**config.mk**
```make
export PLATFORM = ihp-sg13g2
export DESIGN_NAME = pdm_multi_mod
export DESIGN_NICKNAME = d
export VERILOG_FILES = /design/src/rtl/pdm_pkg.sv /design/src/rtl/pdm_chan_core.sv /design/src/rtl/pdm_multi_mod.sv
export SDC_FILE = /design/constraint.sdc
export NUM_CORES = 1
export LEC_CHECK = 0
export BUFFER_PORTS_ARGS = -buffer_cell sg13g2_buf_2
export CAP_MARGIN = 10
export CORE_AREA = 20 20 144 159
export DETAILED_ROUTE_END_ITERATION = 7
export DIE_AREA = 0 0 164 179
export HOLD_SLACK_MARGIN = 0.12
export PLACE_DENSITY = 0.76
export SLEW_MARGIN = 5
export SYNTH_ARGS = -nofsm -noshare
export SYNTH_HDL_FRONTEND = slang
export SYNTH_SLANG_ARGS = --single-unit
export TNS_END_PERCENT = 50
```
**constraint.sdc**
```tcl
create_clock -name clk_in -period 1.5 [get_ports clk_in]
set_input_delay 0.075 -clock clk_in [delete_from_list [all_inputs] [get_ports clk_in]]
set_output_delay 0.075 -clock clk_in [all_outputs]
set_load 0.05 [all_outputs]
```
**src/rtl/pdm_pkg.sv**
```systemverilog
// pdm_pkg: shared types and helpers for the multi-channel PDM modulator.
//   pdm_state_t      : modulator run state (idle / run)
//   pdm_maxv(width)  : largest signed value representable in 'width' bits
//   pdm_minv(width)  : smallest signed value representable in 'width' bits
package pdm_pkg;

  typedef enum logic {
    PDM_IDLE = 1'b0,
    PDM_RUN  = 1'b1
  } pdm_state_t;

  function automatic int pdm_maxv(input int width);
    return (1 << (width - 1)) - 1;
  endfunction

  function automatic int pdm_minv(input int width);
    return -(1 << (width - 1));
  endfunction

endpackage

```
**src/rtl/pdm_chan_core.sv**
```systemverilog
// pdm_chan_core: one channel of the PDM noise-shaping loop.
//   clk      : clock, posedge
//   rst_n    : synchronous reset, active-low
//   clr      : clear integrators and output bit (leaving RUN)
//   step     : advance the loop by one PDM bit
//   sample   : signed input sample held for this step
//   pdm_bit  : registered PDM output bit
// Build option PDM_SECOND_ORDER_EN: two cascaded WIDTH+4 bit integrators;
// otherwise a single WIDTH+2 bit first-order accumulator.
module pdm_chan_core
  import pdm_pkg::*;
#(
  parameter int WIDTH = 8
) (
  input  logic                    clk,
  input  logic                    rst_n,
  input  logic                    clr,
  input  logic                    step,
  input  logic signed [WIDTH-1:0] sample,
  output logic                    pdm_bit
);

`ifdef PDM_SECOND_ORDER_EN
  localparam int AW = WIDTH + 4;
`else
  localparam int AW = WIDTH + 2;
`endif

  localparam logic signed [AW-1:0] MAXV_E = AW'(pdm_maxv(WIDTH));
  localparam logic signed [AW-1:0] MINV_E = AW'(pdm_minv(WIDTH));

  logic signed [AW-1:0] x_ext;
  logic signed [AW-1:0] fb;
  logic                 bit_q, bit_d;

  assign x_ext   = {{(AW - WIDTH){sample[WIDTH-1]}}, sample};
  // Feedback is the full-scale value the previous output bit represents.
  assign fb      = bit_q ? MAXV_E : MINV_E;
  assign pdm_bit = bit_q;

`ifdef PDM_SECOND_ORDER_EN
  logic signed [AW-1:0] i1_q, i1_d;
  logic signed [AW-1:0] i2_q, i2_d;

  always_comb begin
    i1_d  = i1_q;
    i2_d  = i2_q;
    bit_d = bit_q;
    if (clr) begin
      i1_d  = '0;
      i2_d  = '0;
      bit_d = 1'b0;
    end else if (step) begin
      i1_d  = i1_q + x_ext - fb;
      i2_d  = i2_q + i1_d - fb;
      bit_d = ~i2_d[AW-1];
    end
  end

  always_ff @(posedge clk) begin
    if (!rst_n) begin
      i1_q  <= '0;
      i2_q  <= '0;
      bit_q <= 1'b0;
    end else begin
      i1_q  <= i1_d;
      i2_q  <= i2_d;
      bit_q <= bit_d;
    end
  end
`else
  logic signed [AW-1:0] acc_q, acc_d;

  always_comb begin
    acc_d = acc_q;
    bit_d = bit_q;
    if (clr) begin
      acc_d = '0;
      bit_d = 1'b0;
    end else if (step) begin
      acc_d = acc_q + x_ext - fb;
      bit_d = ~acc_d[AW-1];
    end
  end

  always_ff @(posedge clk) begin
    if (!rst_n) begin
      acc_q <= '0;
      bit_q <= 1'b0;
    end else begin
      acc_q <= acc_d;
      bit_q <= bit_d;
    end
  end
`endif

endmodule

```
**src/rtl/pdm_multi_mod.sv**
```systemverilog
// pdm_multi_mod: multi-channel first-order (optionally second-order) PDM modulator.
//   clk_in           : clock, posedge
//   rst_n_in         : synchronous reset, active-low
//   enable_in        : 1 = run, 0 = return to idle
//   tick_in          : PDM bit-rate strobe
//   s_valid_in       : frame valid
//   s_data_in        : frame, channel c at [c*WIDTH +: WIDTH], signed
//   s_ready_out      : pending buffer can accept
//   pdm_out          : registered PDM bit per channel
//   underrun_out     : one-cycle pulse on a RUN tick with no pending frame
//   underrun_cnt_out : saturating underrun count
// Build option PDM_SECOND_ORDER_EN selects the second-order loop in each channel.
//
// state    | meaning
// PDM_IDLE | outputs held at 0, waits for enable + pending frame + tick
// PDM_RUN  | each tick steps all channels and promotes pending -> active
module pdm_multi_mod
  import pdm_pkg::*;
#(
  parameter int NUM_CH = 2,
  parameter int WIDTH  = 8,
  parameter int UCNT_W = 16
) (
  input  logic                      clk_in,
  input  logic                      rst_n_in,
  input  logic                      enable_in,
  input  logic                      tick_in,
  input  logic                      s_valid_in,
  input  logic [NUM_CH*WIDTH-1:0]   s_data_in,
  output logic                      s_ready_out,
  output logic [NUM_CH-1:0]         pdm_out,
  output logic                      underrun_out,
  output logic [UCNT_W-1:0]         underrun_cnt_out
);

  pdm_state_t                state_q, state_d;
  logic                      pending_full_q, pending_full_d;
  logic [NUM_CH*WIDTH-1:0]   pending_q, pending_d;
  logic [NUM_CH*WIDTH-1:0]   active_q, active_d;
  logic                      underrun_q, underrun_d;
  logic [UCNT_W-1:0]         ucnt_q, ucnt_d;

  logic accept;
  logic promote;
  logic step;
  logic clr;

  assign accept           = s_valid_in && !pending_full_q;
  assign s_ready_out      = !pending_full_q;
  assign underrun_out     = underrun_q;
  assign underrun_cnt_out = ucnt_q;

  always_comb begin
    state_d        = state_q;
    pending_full_d = pending_full_q;
    pending_d      = pending_q;
    active_d       = active_q;
    underrun_d     = 1'b0;
    ucnt_d         = ucnt_q;
    promote        = 1'b0;
    step           = 1'b0;
    clr            = 1'b0;

    case (state_q)
      PDM_IDLE: begin
        // The entry tick only promotes; modulation starts on the next tick.
        if (enable_in && tick_in && pending_full_q) begin
          promote = 1'b1;
          state_d = PDM_RUN;
        end
      end
      PDM_RUN: begin
        if (!enable_in) begin
          clr      = 1'b1;
          active_d = '0;
          state_d  = PDM_IDLE;
        end else if (tick_in) begin
          step = 1'b1;
          if (pending_full_q) begin
            promote = 1'b1;
          end else begin
            underrun_d = 1'b1;
            if (ucnt_q != '1) ucnt_d = ucnt_q + UCNT_W'(1);
          end
        end
      end
      default: state_d = PDM_IDLE;
    endcase

    if (promote) begin
      active_d       = pending_q;
      pending_full_d = 1'b0;
    end
    // Accept is only possible with pending empty, so it never overwrites
    // a frame that has not been promoted.
    if (accept) begin
      pending_d      = s_data_in;
      pending_full_d = 1'b1;
    end
  end

  always_ff @(posedge clk_in) begin
    if (!rst_n_in) begin
      state_q        <= PDM_IDLE;
      pending_full_q <= 1'b0;
      pending_q      <= '0;
      active_q       <= '0;
      underrun_q     <= 1'b0;
      ucnt_q         <= '0;
    end else begin
      state_q        <= state_d;
      pending_full_q <= pending_full_d;
      pending_q      <= pending_d;
      active_q       <= active_d;
      underrun_q     <= underrun_d;
      ucnt_q         <= ucnt_d;
    end
  end

  // Modulation uses active_q, i.e. the sample held before this tick's promotion.
  for (genvar c = 0; c < NUM_CH; c++) begin : g_ch
    pdm_chan_core #(.WIDTH(WIDTH)) u_core (
      .clk     (clk_in),
      .rst_n   (rst_n_in),
      .clr     (clr),
      .step    (step),
      .sample  (active_q[c*WIDTH +: WIDTH]),
      .pdm_bit (pdm_out[c])
    );
  end

endmodule

```
-- Word level (Yosys, flattened, before mapping)
Index checks and enable logic that the tools add are counted.
- bitwise logic cells: 5
- mux-type cells: 20
- add/sub/neg operators: 5
- reductions and logical operators: 10
- equal/unequal tests: 2
- operators by type and width (kind ; number):
    $mux 16 ; 3
    $add 10x8->10 ; 2
    $mux 10 ; 2
    $sub 10x10->10 ; 2
    $add 16x1->16 const B ; 1
    $ne 16x16->1 const B ; 1
    $mux 1 ; 13
    $not 1->1 ; 5
    $reduce_and 5->1 ; 1
    $pmux 1 s2 ; 2
    $reduce_and 4->1 ; 1
    $reduce_bool 2->1 ; 2
    $logic_and 1x1->1 ; 3
    $ne 2x1->1 const B ; 1
    $reduce_and 2->1 ; 1
    $reduce_or 2->1 ; 1
    $logic_not 1->1 ; 1
- bits of input ports: 21
- register bits: 73
- word-level logic and storage cells: 52
- output and inout port bits: 20

-- Logic depth before layout (Yosys ltp)
Gate-level depths: netlist (run 1).
- depth after elaboration: 6
- gate-level depth with buffers: 11
- depth with buffers taken out: 8

-- By module
From an unflattened synthesis (run 1), not the netlist that was laid out.
- cells, all modules: 592
- area, all modules: 8668.9 µm²
- by module, submodules not included (module ; times used ; area each (µm²) ; sequential area each (µm²) ; cells each):
    pdm_multi_mod ; 1 ; 4383.6 ; 2498.4 ; 262
    pdm_chan_core ; 2 ; 2142.7 ; 538.9 ; 165

-- Least setup slack after synthesis (run 1)
Ideal clock, no wire load.
- path type: flip-flop to flip-flop
- start: register active_q[2]
- end: register g_ch[0].u_core.acc_q[9]
- buffers on the path: 1
- data arrival time: 1.449 ns
- setup slack: -0.069 ns
- data required time: 1.380 ns
- stages on the path, launching flop included: 10
- clock period less this slack: 1.569 ns
- path through: dfrbpq_1 > xor2_1 > or3_1 > nand4_1 > a221oi_1 > buf_2 > o21ai_1 > o21ai_1 > mux2_2 > nor2b_2
- cells in the longest elaborated chain, start to end: 2
- ends and longest elaborated chain (element ; RTL line ; RTL):
    start: declaration ; pdm_multi_mod.sv:39 ; logic [NUM_CH*WIDTH-1:0] active_q, active_d;
    start signal: assignment ; pdm_multi_mod.sv:114 ; active_q <= active_d;
    $add 10x8->10 ; pdm_chan_core.sv:81 ; acc_d = acc_q + x_ext - fb;
    $sub 10x10->10 ; pdm_chan_core.sv:81 ;
    end signal: assignment ; pdm_chan_core.sv:88 ; acc_q <= '0;
    end signal: assignment ; pdm_chan_core.sv:91 ; acc_q <= acc_d;
    end: declaration ; pdm_chan_core.sv:72 ; logic signed [AW-1:0] acc_q, acc_d;
Every way passes these cells.
A chain may end at the register's enable or synchronous reset.

-- Worst setup path in the final report (run 1)
- start: register g_ch[0].u_core.acc_q[2]
- end: register g_ch[0].u_core.acc_q[7]
- cells in the longest elaborated chain, start to end: 2
- ends and longest elaborated chain (element ; RTL line):
    $add 10x8->10 ; pdm_chan_core.sv:81
    $sub 10x10->10 ; pdm_chan_core.sv:81
Every way passes these cells.

==> results of run 1 <==
==> worst paths after layout <==
kind	end	slack, ps	cells after the start
setup / recovery	g_ch[0].u_core.acc_q[7]	-80	9
hold / removal	g_ch[1].u_core.acc_q[9]	320	2
setup reg to reg	g_ch[0].u_core.acc_q[7]	-80	9
hold reg to reg	g_ch[1].u_core.acc_q[9]	320	2
==> per-layer routing <==
metal   vias to the layer above  routed length, um  GRT usage, %
Metal2                     2168               9940          22.9
Metal4                        4                989         0.141
Metal5                        -                 23             0
Metal3                      174               7060          11.7
Metal1                     2494                  -             -
==> Yosys cell counts (all sizes together), types with 8 or more instances <==
master / number
or2: 11
nor2b: 29
nor4: 8
nand3: 21
nor3: 27
inv: 20
a21oi: 31
nand2: 42
mux2: 27
a22oi: 23
buf: 48
nand2b: 12
and3: 12
xnor2: 30
and2: 43
a21o: 13
nand4: 10
xor2: 25
o21ai: 34
dfrbpq: 73
nor2: 34
==> state kept, by name, indices dropped and copies added, names as in the netlist <==
register             flops
underrun_out             1
g_ch.u_core.pdm_bit      2
pending_q               16
state_q                  1
pending_full_q           1
active_q                16
g_ch.u_core.acc_q       20
underrun_cnt_out        16
==> final cells by class <==
type | count | area [um2] | area share (%)
Clock buffer | 24 | 443 | 3.90
Clock inverter | 7 | 38.1 | 0.335
Inverter | 20 | 112 | 0.990
Multi-Input combinational cell | 453 | 4900 | 43.2
Sequential cell | 73 | 3590 | 31.6
Tie cell | 73 | 530 | 4.66
Timing Repair Buffer | 190 | 1740 | 15.3
==> per-stage QoR <==
step	std cells	TNS (ps)	power [mW]	cell area, um2
finish	840	-412	4.47	11400
global route	840	-1350	4.60	11400
CTS	831	-280	4.48	11200
detailed placement	769	-475	3.00	10200
global placement	769	0	2.99	10200
floorplan	667	-17.6	2.92	9400
==> worst max-delay path, stage by stage (launching register included) <==
cell,delay (ps)
dfrbpq_2,190
xor2_1,160
mux2_1,210
nor4_2,170
a221oi_1,140
o21ai_1,170
buf_1,120
xnor2_1,80
or3_1,140
a21oi_1,70
==> power by group through the flow <==
| stage | clock network, mW | registers, mW | logic [mW] |
|---|---|---|---|
| 6_report | 1.43 | 2.69 | 0.344 |
| 5_1_grt | 1.53 | 2.69 | 0.374 |
| 4_1_cts | 1.46 | 2.69 | 0.328 |
| 3_5_place_dp | 0 | 2.72 | 0.280 |
| 3_3_place_gp | 0 | 2.72 | 0.272 |
| 2_1_floorplan | 0 | 2.71 | 0.204 |
==> cell families after synthesis <==
logic type | after synthesis | share of synthesized area [%]
and+or+nand+nor | 263 | 26.9
AOI/OAI and AO/OA | 107 | 12.3
DFF | 73 | 40.3
buffers and inverters | 68 | 5.36
xor gates and xnor gates | 55 | 9.00
muxes | 28 | 5.98
other | 1 | 0.0819
==> timing repair <==
| item | 4_1_cts | 5_1_grt |
|---|---|---|
| hold buffers | 23 | 0 |
| pin swaps | 13 | 25 |
| hold endpoints to repair | 34 | 0 |
| resized for setup | 9 | 27 |
| setup buffers | 8 | 9 |
| endpoints found under the setup margin | 12 | 21 |
==> results_dict.tcl, run 1 <==
set metrics [dict create \
    start_util_pct 52.6 \
    die_h_um 179 \
    cts.sink_count 73 \
    cts_buffer_depth 2 \
    yosysSeqAreaShare_pct 40.3 \
    cts_made_buffers 17 \
    gp_congestion 0.542 \
    grt_max_degree 17 \
    whs_ps 322 \
    coreArea_um2 16900 \
    grt.overflow.total 0 \
    fin_crit_sh_pct 105 \
    power_switching_mw 0.746 \
    ys.warnings.count 1 \
    diodes 0 \
    chipWidth_um 164 \
    n_fill_cell 802 \
    period_needed_ps 1580 \
    worstPathMaxFanout 3 \
    yosys.area.top_type "dfrbpq_1" \
    fp.dieArea_um2 29400 \
    final_net_count 849 \
    powerDensity_nw_per_um2 393 \
    grt_pass1_wl_um 28300 \
    root_buffer "buf_4" \
    final_util_pct 67.4 \
    area_delta_synth_final_pct 28.1 \
    crit_arrival_ps 1790 \
    layout-drive-gt1-share_pct 12.5 \
    final_common_cell "buf_1" \
    finalClockSkew_ps 7.46 \
    reg2reg_from "g_ch[0].u_core.acc_q[2]" \
    synthFlopType "dfrbpq_1" \
    worstHoldStart "g_ch[1].u_core.acc_q[9]" \
    netSwitchingFraction_pct 16.7 \
    grt_setup_unrepaired "true" \
    finalHoldViolCount 0 \
    drv_cap 0 \
    power.share.sequential_pct 60.3 \
    report.final.setup_viol 8 \
    comb_power_share_pct 7.7 \
    p_leak_nw 418 \
    yosys.area.top_type_share_pct 40.3 \
    violations "max-fanout violations, negative setup slack" \
    drtIter0Drc 363 \
    drt-vias-per-instance 5.76 \
    critPathLaunchType "register" \
    synthTopCellsByArea "dfrbpq_1, mux2_1, xnor2_1" \
    hpwl_um 12700 \
    synth_cell_types 34 \
    wl_per_cell_um 21.4 \
    layout_common_cells "buf_1, tiehi, dfrbpq_1" \
    hp-class "reg2reg" \
    worst_slew_pin_slew_ps 281 \
    dpl_worst_slack_ps -114 \
    syn-mean-instance-area_um2 14.9 \
    fmax_ghz 0.634 \
    timing.slew.headroom_pct 88.8 \
    clk_pin_slew_ps 30 \
    cts_max_level 4 \
    antenna_found_initial 0 \
    ir_drop_v 0.00747 \
    netlist_area_um2 8870 \
    drv_slew 0 \
    grt_pass1_vias 4572 \
    taps 0 \
    intPower_mw 3.72 \
    rows 36 \
    end_kind "register" \
    critPathLaunch "g_ch[0].u_core.acc_q[2]" \
    synthCells 595 \
    cp.required_ps 1710 \
    wl_um 18000 \
    status "complete, but fails checks" \
    cts_tree "done" \
    dr_total_vias 4840 \
    clkPwrFrac_pct 32.0 \
    fin_ws_ps -76.5 \
    clk-insertion-delay-late_ps 340 \
    io_pins 41 \
    synth.ff_latch_count 73 \
    firstDrtPassIters 4 \
    grt_util_all_layers_pct 8.36 \
    drv_fanout 1 \
    final_antenna_net_count 0 \
    port_buffers 40 \
    worstSetupPathType "reg2reg" \
    drc 0 \
]
No activity file was read; power rests on OpenSTA's default activity.
==> inputs of run 2 (changes only) <==
ABC_AREA = 1   (was unset)
CORE_AREA = 20 20 134 148   (was 20 20 144 159)
DIE_AREA = 0 0 154 168   (was 0 0 164 179)
PLACE_DENSITY = 0.77   (was 0.76)
==> run 2 against run 1 <==
The run still ends with max-fanout violations, negative setup slack unresolved; count of clock-buffer cells in the layout rose by 1; critical path depth rose by 5; worst hold slack got worse by 150 ps; global-route usage grew 0.44 points.
==> results_dict.tcl, run 2 <==
set metrics [dict create \
    status "complete, but fails checks" \
    violations "max-fanout violations, negative setup slack" \
    finalHoldViolCount 0 \
    layout_common_cells "buf_1, tiehi, dfrbpq_1" \
    start_util_pct 53.1 \
    hpwl_um 10200 \
    worstPathMaxFanout 4 \
    final_net_count 805 \
    clk_pin_slew_ps 40 \
    end_kind "register" \
    final_util_pct 74.7 \
    critical-path-top-delay-family "simple AND/OR/NAND/NOR gates" \
    regMostFlops "g_ch.u_core.acc_q" \
    wl_metal4_um 2570 \
    clk-insertion-delay-late_ps 330 \
    cts_tree "done" \
    metal2_length_um 9820 \
    chipWidth_um 154 \
    n_fill_cell 532 \
    grt_pass1_wl_um 26500 \
    antenna_found_initial 0 \
    intPower_mw 3.78 \
    synth.most_common_cell "dfrbpq_1" \
    reg2reg_to "underrun_cnt_out[7]" \
    critPathLaunchType "register" \
    grt_setup_unrepaired "true" \
    synthCells 498 \
    critPathLaunch "underrun_cnt_out[1]" \
    power_switching_mw 0.864 \
    p_leak_nw 315 \
    port_buffers 40 \
    route.metal3.wl_um 7260 \
    worst_slew_pin_slew_ps 387 \
    hp-class "in2reg" \
    synth.ff_latch_count 73 \
    comb_power_share_pct 9.6 \
    report.final.setup_viol 26 \
    syn-mean-instance-area_um2 15.1 \
    ys.warnings.count 1 \
    layout-drive-gt1-share_pct 21.2 \
    drv_fanout 1 \
    netSwitchingFraction_pct 18.6 \
    dr_total_vias 4652 \
    drtIter0Drc 391 \
    grt_util_all_layers_pct 8.80 \
    wl_um 19700 \
    largest_reg_flops 20 \
    period_needed_ps 1930 \
    crit_arrival_ps 2110 \
    cts_buffer_depth 2 \
    synthTopCellsByArea "dfrbpq_1, xnor2_1, o21ai_1" \
    slowest_stage "dfrbpq_2" \
    grt_max_degree 17 \
    netlist_area_um2 7530 \
    worstSetupPathType "reg2reg" \
    powerDensity_nw_per_um2 438 \
    grt.overflow.total 0 \
    path_depth 14 \
    fmax_ghz 0.518 \
    gp_congestion 0.531 \
    firstDrtPassIters 5 \
    ir_drop_v 0.00526 \
    final_antenna_net_count 0 \
    clkPwrFrac_pct 31.9 \
    power.share.sequential_pct 58.5 \
    drv_cap 0 \
    grt_pass1_vias 4160 \
    wl_per_cell_um 24.7 \
    r2r_setup_slack_ps -430 \
    drc 0 \
    die_h_um 168 \
    coreArea_um2 14200 \
    fin_crit_sh_pct 129 \
    synth_cell_types 26 \
    cts_made_buffers 17 \
    crit_chain "nand4_1 -> nor2b_1 -> nand4_1 -> buf_4 -> nor4_2 -> nand2_2 -> nor2b_2 -> nand2_2 -> nor2_2 -> a21oi_2 -> inv_4 -> nor2_2 -> buf_2 -> nor3_1" \
    fin_ws_ps -432 \
    yosys.area.top_type "dfrbpq_1" \
    diodes 0 \
    dpl_worst_slack_ps -194 \
    path_buf_inv 3 \
    taps 0 \
    drv_slew 0 \
    fp.dieArea_um2 25900 \
    drt-vias-per-instance 5.84 \
    crit_path_end "underrun_cnt_out[7]" \
    max_stage_delay_ps 200 \
    yosys.area.top_type_share_pct 47.5 \
    yosysSeqAreaShare_pct 47.5 \
    root_buffer "buf_4" \
    finalClockSkew_ps 5.27 \
    cp.required_ps 1680 \
    final_common_cell "buf_1" \
    cts.sink_count 73 \
    reg2reg_from "underrun_cnt_out[1]" \
    synth_common_cells "dfrbpq_1, inv_1, o21ai_1" \
    io_pins 41 \
    timing.slew.headroom_pct 84.6 \
    r2r_cells 14 \
    synthFlopType "dfrbpq_1" \
    cts_max_level 4 \
    area_delta_synth_final_pct 40.8 \
    rows 33 \
]
-- run 2: layout make-up --
type                    count  area (um2)  area share (%)
flip-flops and latches     73        3590            33.8
multi-input cells         339        3590            33.8
repair buffers            219        2060            19.4
tie cells                  73         530            4.99
clock buffers              25         450            4.24
inverters                  61         352            3.32
clock inverters             7        38.1           0.359
-- run 2: worst min path at each step --
stage / from / endpoint / slack, ps / cells past startpoint
after floorplan: s_data_in[0] / pending_q[0] / 170 / 2
after detailed placement: s_data_in[10] / pending_q[10] / 240 / 3
after global placement: s_data_in[10] / pending_q[10] / 240 / 3
final: tick_in / g_ch[0].u_core.pdm_bit / 170 / 6
after CTS: tick_in / g_ch[0].u_core.pdm_bit / 130 / 6
after global routing: tick_in / g_ch[0].u_core.pdm_bit / 170 / 6
-- run 2: stage by stage --
stage / power (mW) / instance area (um2) / instances / setup TNS, ps / hold WS (ps)
floorplan: 2.96 / 8090 / 570 / -1000 / 174
global placement: 3.05 / 8990 / 692 / -1050 / 240
detailed placement: 3.06 / 8990 / 692 / -2680 / 243
CTS: 4.58 / 10400 / 790 / -2330 / 128
global route: 4.77 / 10600 / 797 / -10910 / 169
finish: 4.64 / 10600 / 797 / -8040 / 173
-- run 2: metal layers --
layer   vias to the layer above  share of wire [%]  track usage, %
Metal1                     2169                  -               -
Metal5                        -              0.031               0
Metal4                        4                 13           0.230
Metal2                     2129                 50            25.0
Metal3                      350                 37            11.6
-- run 2: cell families after synthesis --
family	synth area share, %
simple gates	18.3
flops	47.5
xor+xnor	11.9
buf+inv	7.97
other cells	0.0964
compound gates	14.2
-- run 2: worst min-delay path, delay by kind of cell --
family,cells,cell delay (ps)
buffers and inverters,3,210
AND/OR/NAND/NOR,2,130
AO/OA/AOI/OAI,1,60
-- run 2: power groups by stage --
stage	sequential, mW	combinational [mW]	clock [mW]
after floorplan	2.73	0.224	0
after global placement	2.74	0.310	0
after detailed placement	2.74	0.323	0
after CTS	2.71	0.405	1.46
after global routing	2.72	0.487	1.57
final	2.72	0.446	1.48
-- run 2: timing repair --
item,CTS,global route
endpoints found under the hold margin,20,0
pin swaps,7,21
setup buffers,32,14
resized for setup,21,43
setup endpoints to repair,22,29
hold buffers,34,0
==> inputs of run 3 (changes only) <==
SETUP_SLACK_MARGIN = 0.2   (was unset)
==> run 3 against run 2 <==
Highest routed layer is now Metal4; largest cell class is now multi-input combinational cells; worst setup slack got worse by 36 ps; critical path type unchanged; final cell count increased by 0.50%; via count decreased by 2.1%; largest power group unchanged; the run still ends with max-fanout violations, negative setup slack unresolved; cell area about the same.
==> results_dict.tcl, run 3 (synthesized netlist as in run 2, its figures left out) <==
set metrics [dict create \
    clk_pin_slew_ps 30 \
    drc 0 \
    final_net_count 809 \
    worstSetupPathType "reg2reg" \
    die_h_um 168 \
    port_buffers 40 \
    drv_slew 0 \
    crit_arrival_ps 2170 \
    status "complete, but fails checks" \
    powerDensity_nw_per_um2 438 \
    fp.dieArea_um2 25900 \
    root_buffer "buf_4" \
    cts_made_buffers 17 \
    route.metal3.wl_um 6370 \
    firstDrtPassIters 5 \
    antenna_found_initial 0 \
    start_util_pct 53.1 \
    period_needed_ps 1970 \
    comb_power_share_pct 10.1 \
    stdcell_count 801 \
    cts_tree "done" \
    wl_per_cell_um 23.7 \
    coreArea_um2 14200 \
    metal2_length_um 10400 \
    critPathLaunchType "register" \
    rows 33 \
    cts_buffer_depth 2 \
    grt_pass1_vias 4035 \
    wl_um 19000 \
    cp.required_ps 1700 \
    worstPathMaxFanout 4 \
    report.final.setup_viol 28 \
    power_switching_mw 0.858 \
    layout-drive-gt1-share_pct 21.7 \
    ff_latch_area_um2 3590 \
    multi_input_area_um2 3610 \
    final_util_pct 74.7 \
    timing.slew.headroom_pct 89.9 \
    finalClockSkew_ps 9.48 \
    fin_crit_sh_pct 131 \
    p_leak_nw 312 \
    area_delta_synth_final_pct 40.8 \
    critPathLaunch "underrun_cnt_out[1]" \
    grt_util_all_layers_pct 8.49 \
    layout_common_cells "buf_1, tiehi, dfrbpq_1" \
    wl_metal4_um 2270 \
    end_kind "register" \
    diodes 0 \
    reg2reg_to "underrun_cnt_out[3]" \
    grt_pass1_wl_um 25200 \
    power.share.sequential_pct 58.4 \
    ir_drop_v 0.00873 \
    cts_max_level 4 \
    worst_slew_pin_slew_ps 254 \
    finalHoldViolCount 0 \
    largest_reg_flops 20 \
    tns_ps -9020 \
    clkPwrFrac_pct 31.5 \
    final_common_cell "buf_1" \
    whs_ps 234 \
    crit_path_end "underrun_cnt_out[3]" \
    r2r_setup_slack_ps -470 \
    drt-vias-per-instance 5.69 \
    dr_total_vias 4554 \
    hpwl_um 10200 \
    regMostFlops "g_ch.u_core.acc_q" \
    grt_max_degree 17 \
    drtIter0Drc 396 \
    grt_setup_unrepaired "true" \
    clk-insertion-delay-late_ps 340 \
    fmax_ghz 0.508 \
    taps 0 \
    grt.overflow.total 0 \
    drv_cap 0 \
    final_antenna_net_count 0 \
    violations "max-fanout violations, negative setup slack" \
    r2r_cells 15 \
    drv_fanout 1 \
    reg2reg_from "underrun_cnt_out[1]" \
    fin_ws_ps -468 \
    place_inst 688 \
    cts.sink_count 73 \
    intPower_mw 3.79 \
    netSwitchingFraction_pct 18.4 \
    chipWidth_um 154 \
    gp_congestion 0.531 \
    hp-class "in2reg" \
    io_pins 41 \
    n_fill_cell 555 \
]
-- run 3: changes by cell type in the layout (fill, tap and decap cells not counted), moves of 2 or more --
cell           delta
buf_2             +6
buf_1             +4
dlygate4sd3_1     -4
nand2_1           +3
nand2_2           -3
nor3_1            -2
nor3_2            +2
-- run 3: worst min-delay path by stage --
stage                        startpoint                 endpoint  slack, ps  cells past startpoint
after global placement    s_data_in[12]            pending_q[12]        240                      3
after detailed placement   s_data_in[7]             pending_q[7]        240                      3
after CTS                       tick_in  g_ch[1].u_core.acc_q[0]        160                      5
after floorplan            s_data_in[0]             pending_q[0]        170                      2
after global routing            tick_in  g_ch[1].u_core.acc_q[1]        230                      5
final                           tick_in  g_ch[1].u_core.acc_q[1]        230                      5
-- run 3: per-stage QoR --
| stage | power, mW | instance area (um2) | worst slack (ps) |
|---|---|---|---|
| floorplan | 2.96 | 8090 | -103 |
| global placement | 3.04 | 8960 | -142 |
| detailed placement | 3.06 | 8960 | -244 |
| CTS | 4.59 | 10400 | -207 |
| global route | 4.80 | 10600 | -576 |
| finish | 4.65 | 10600 | -468 |
-- run 3: final cells by class --
class | count | area share, %
Tie cell | 73 | 5.00
Clock inverter | 7 | 0.359
Timing Repair Buffer | 223 | 19.2
Multi-Input combinational cell | 339 | 34.0
Sequential cell | 73 | 33.8
Clock buffer | 25 | 4.24
Inverter | 61 | 3.34
-- run 3: routing by layer --
metal / part of all wire, % / GRT usage (%) / up-vias
Metal2: 55 / 25.1 / 2046
Metal5: 0 / 0 / -
Metal4: 12 / 0.460 / 0
Metal3: 33 / 10.3 / 329
Metal1: - / - / 2179
-- run 3: timing repair --
action,4_1_cts,5_1_grt
resized for setup,32,39
setup buffers,44,7
endpoints found under the hold margin,22,0
pin swaps,21,25
hold buffers,30,0
setup endpoints to repair,29,40
-- run 3: worst max-delay path, stage by stage, from the launching register on --
cell      delay, ps
dfrbpq_2        190
nand4_1         180
nor2b_1         150
nand4_1         230
nor4_2          240
nand2_2         130
nor2b_2          90
nand2_2          60
nor2_2           70
a21oi_2         130
inv_4            70
nor2b_2          60
nand2_2          70
nor2b_2          60
nor2_2           60
nor3_1           40
-- run 3: power groups by stage --
stage	Combinational, mW	Sequential (mW)	Clock (mW)
final	0.469	2.72	1.47
after global routing	0.513	2.72	1.57
after CTS	0.420	2.71	1.45
after detailed placement	0.318	2.74	0
after global placement	0.304	2.74	0
after floorplan	0.224	2.73	0
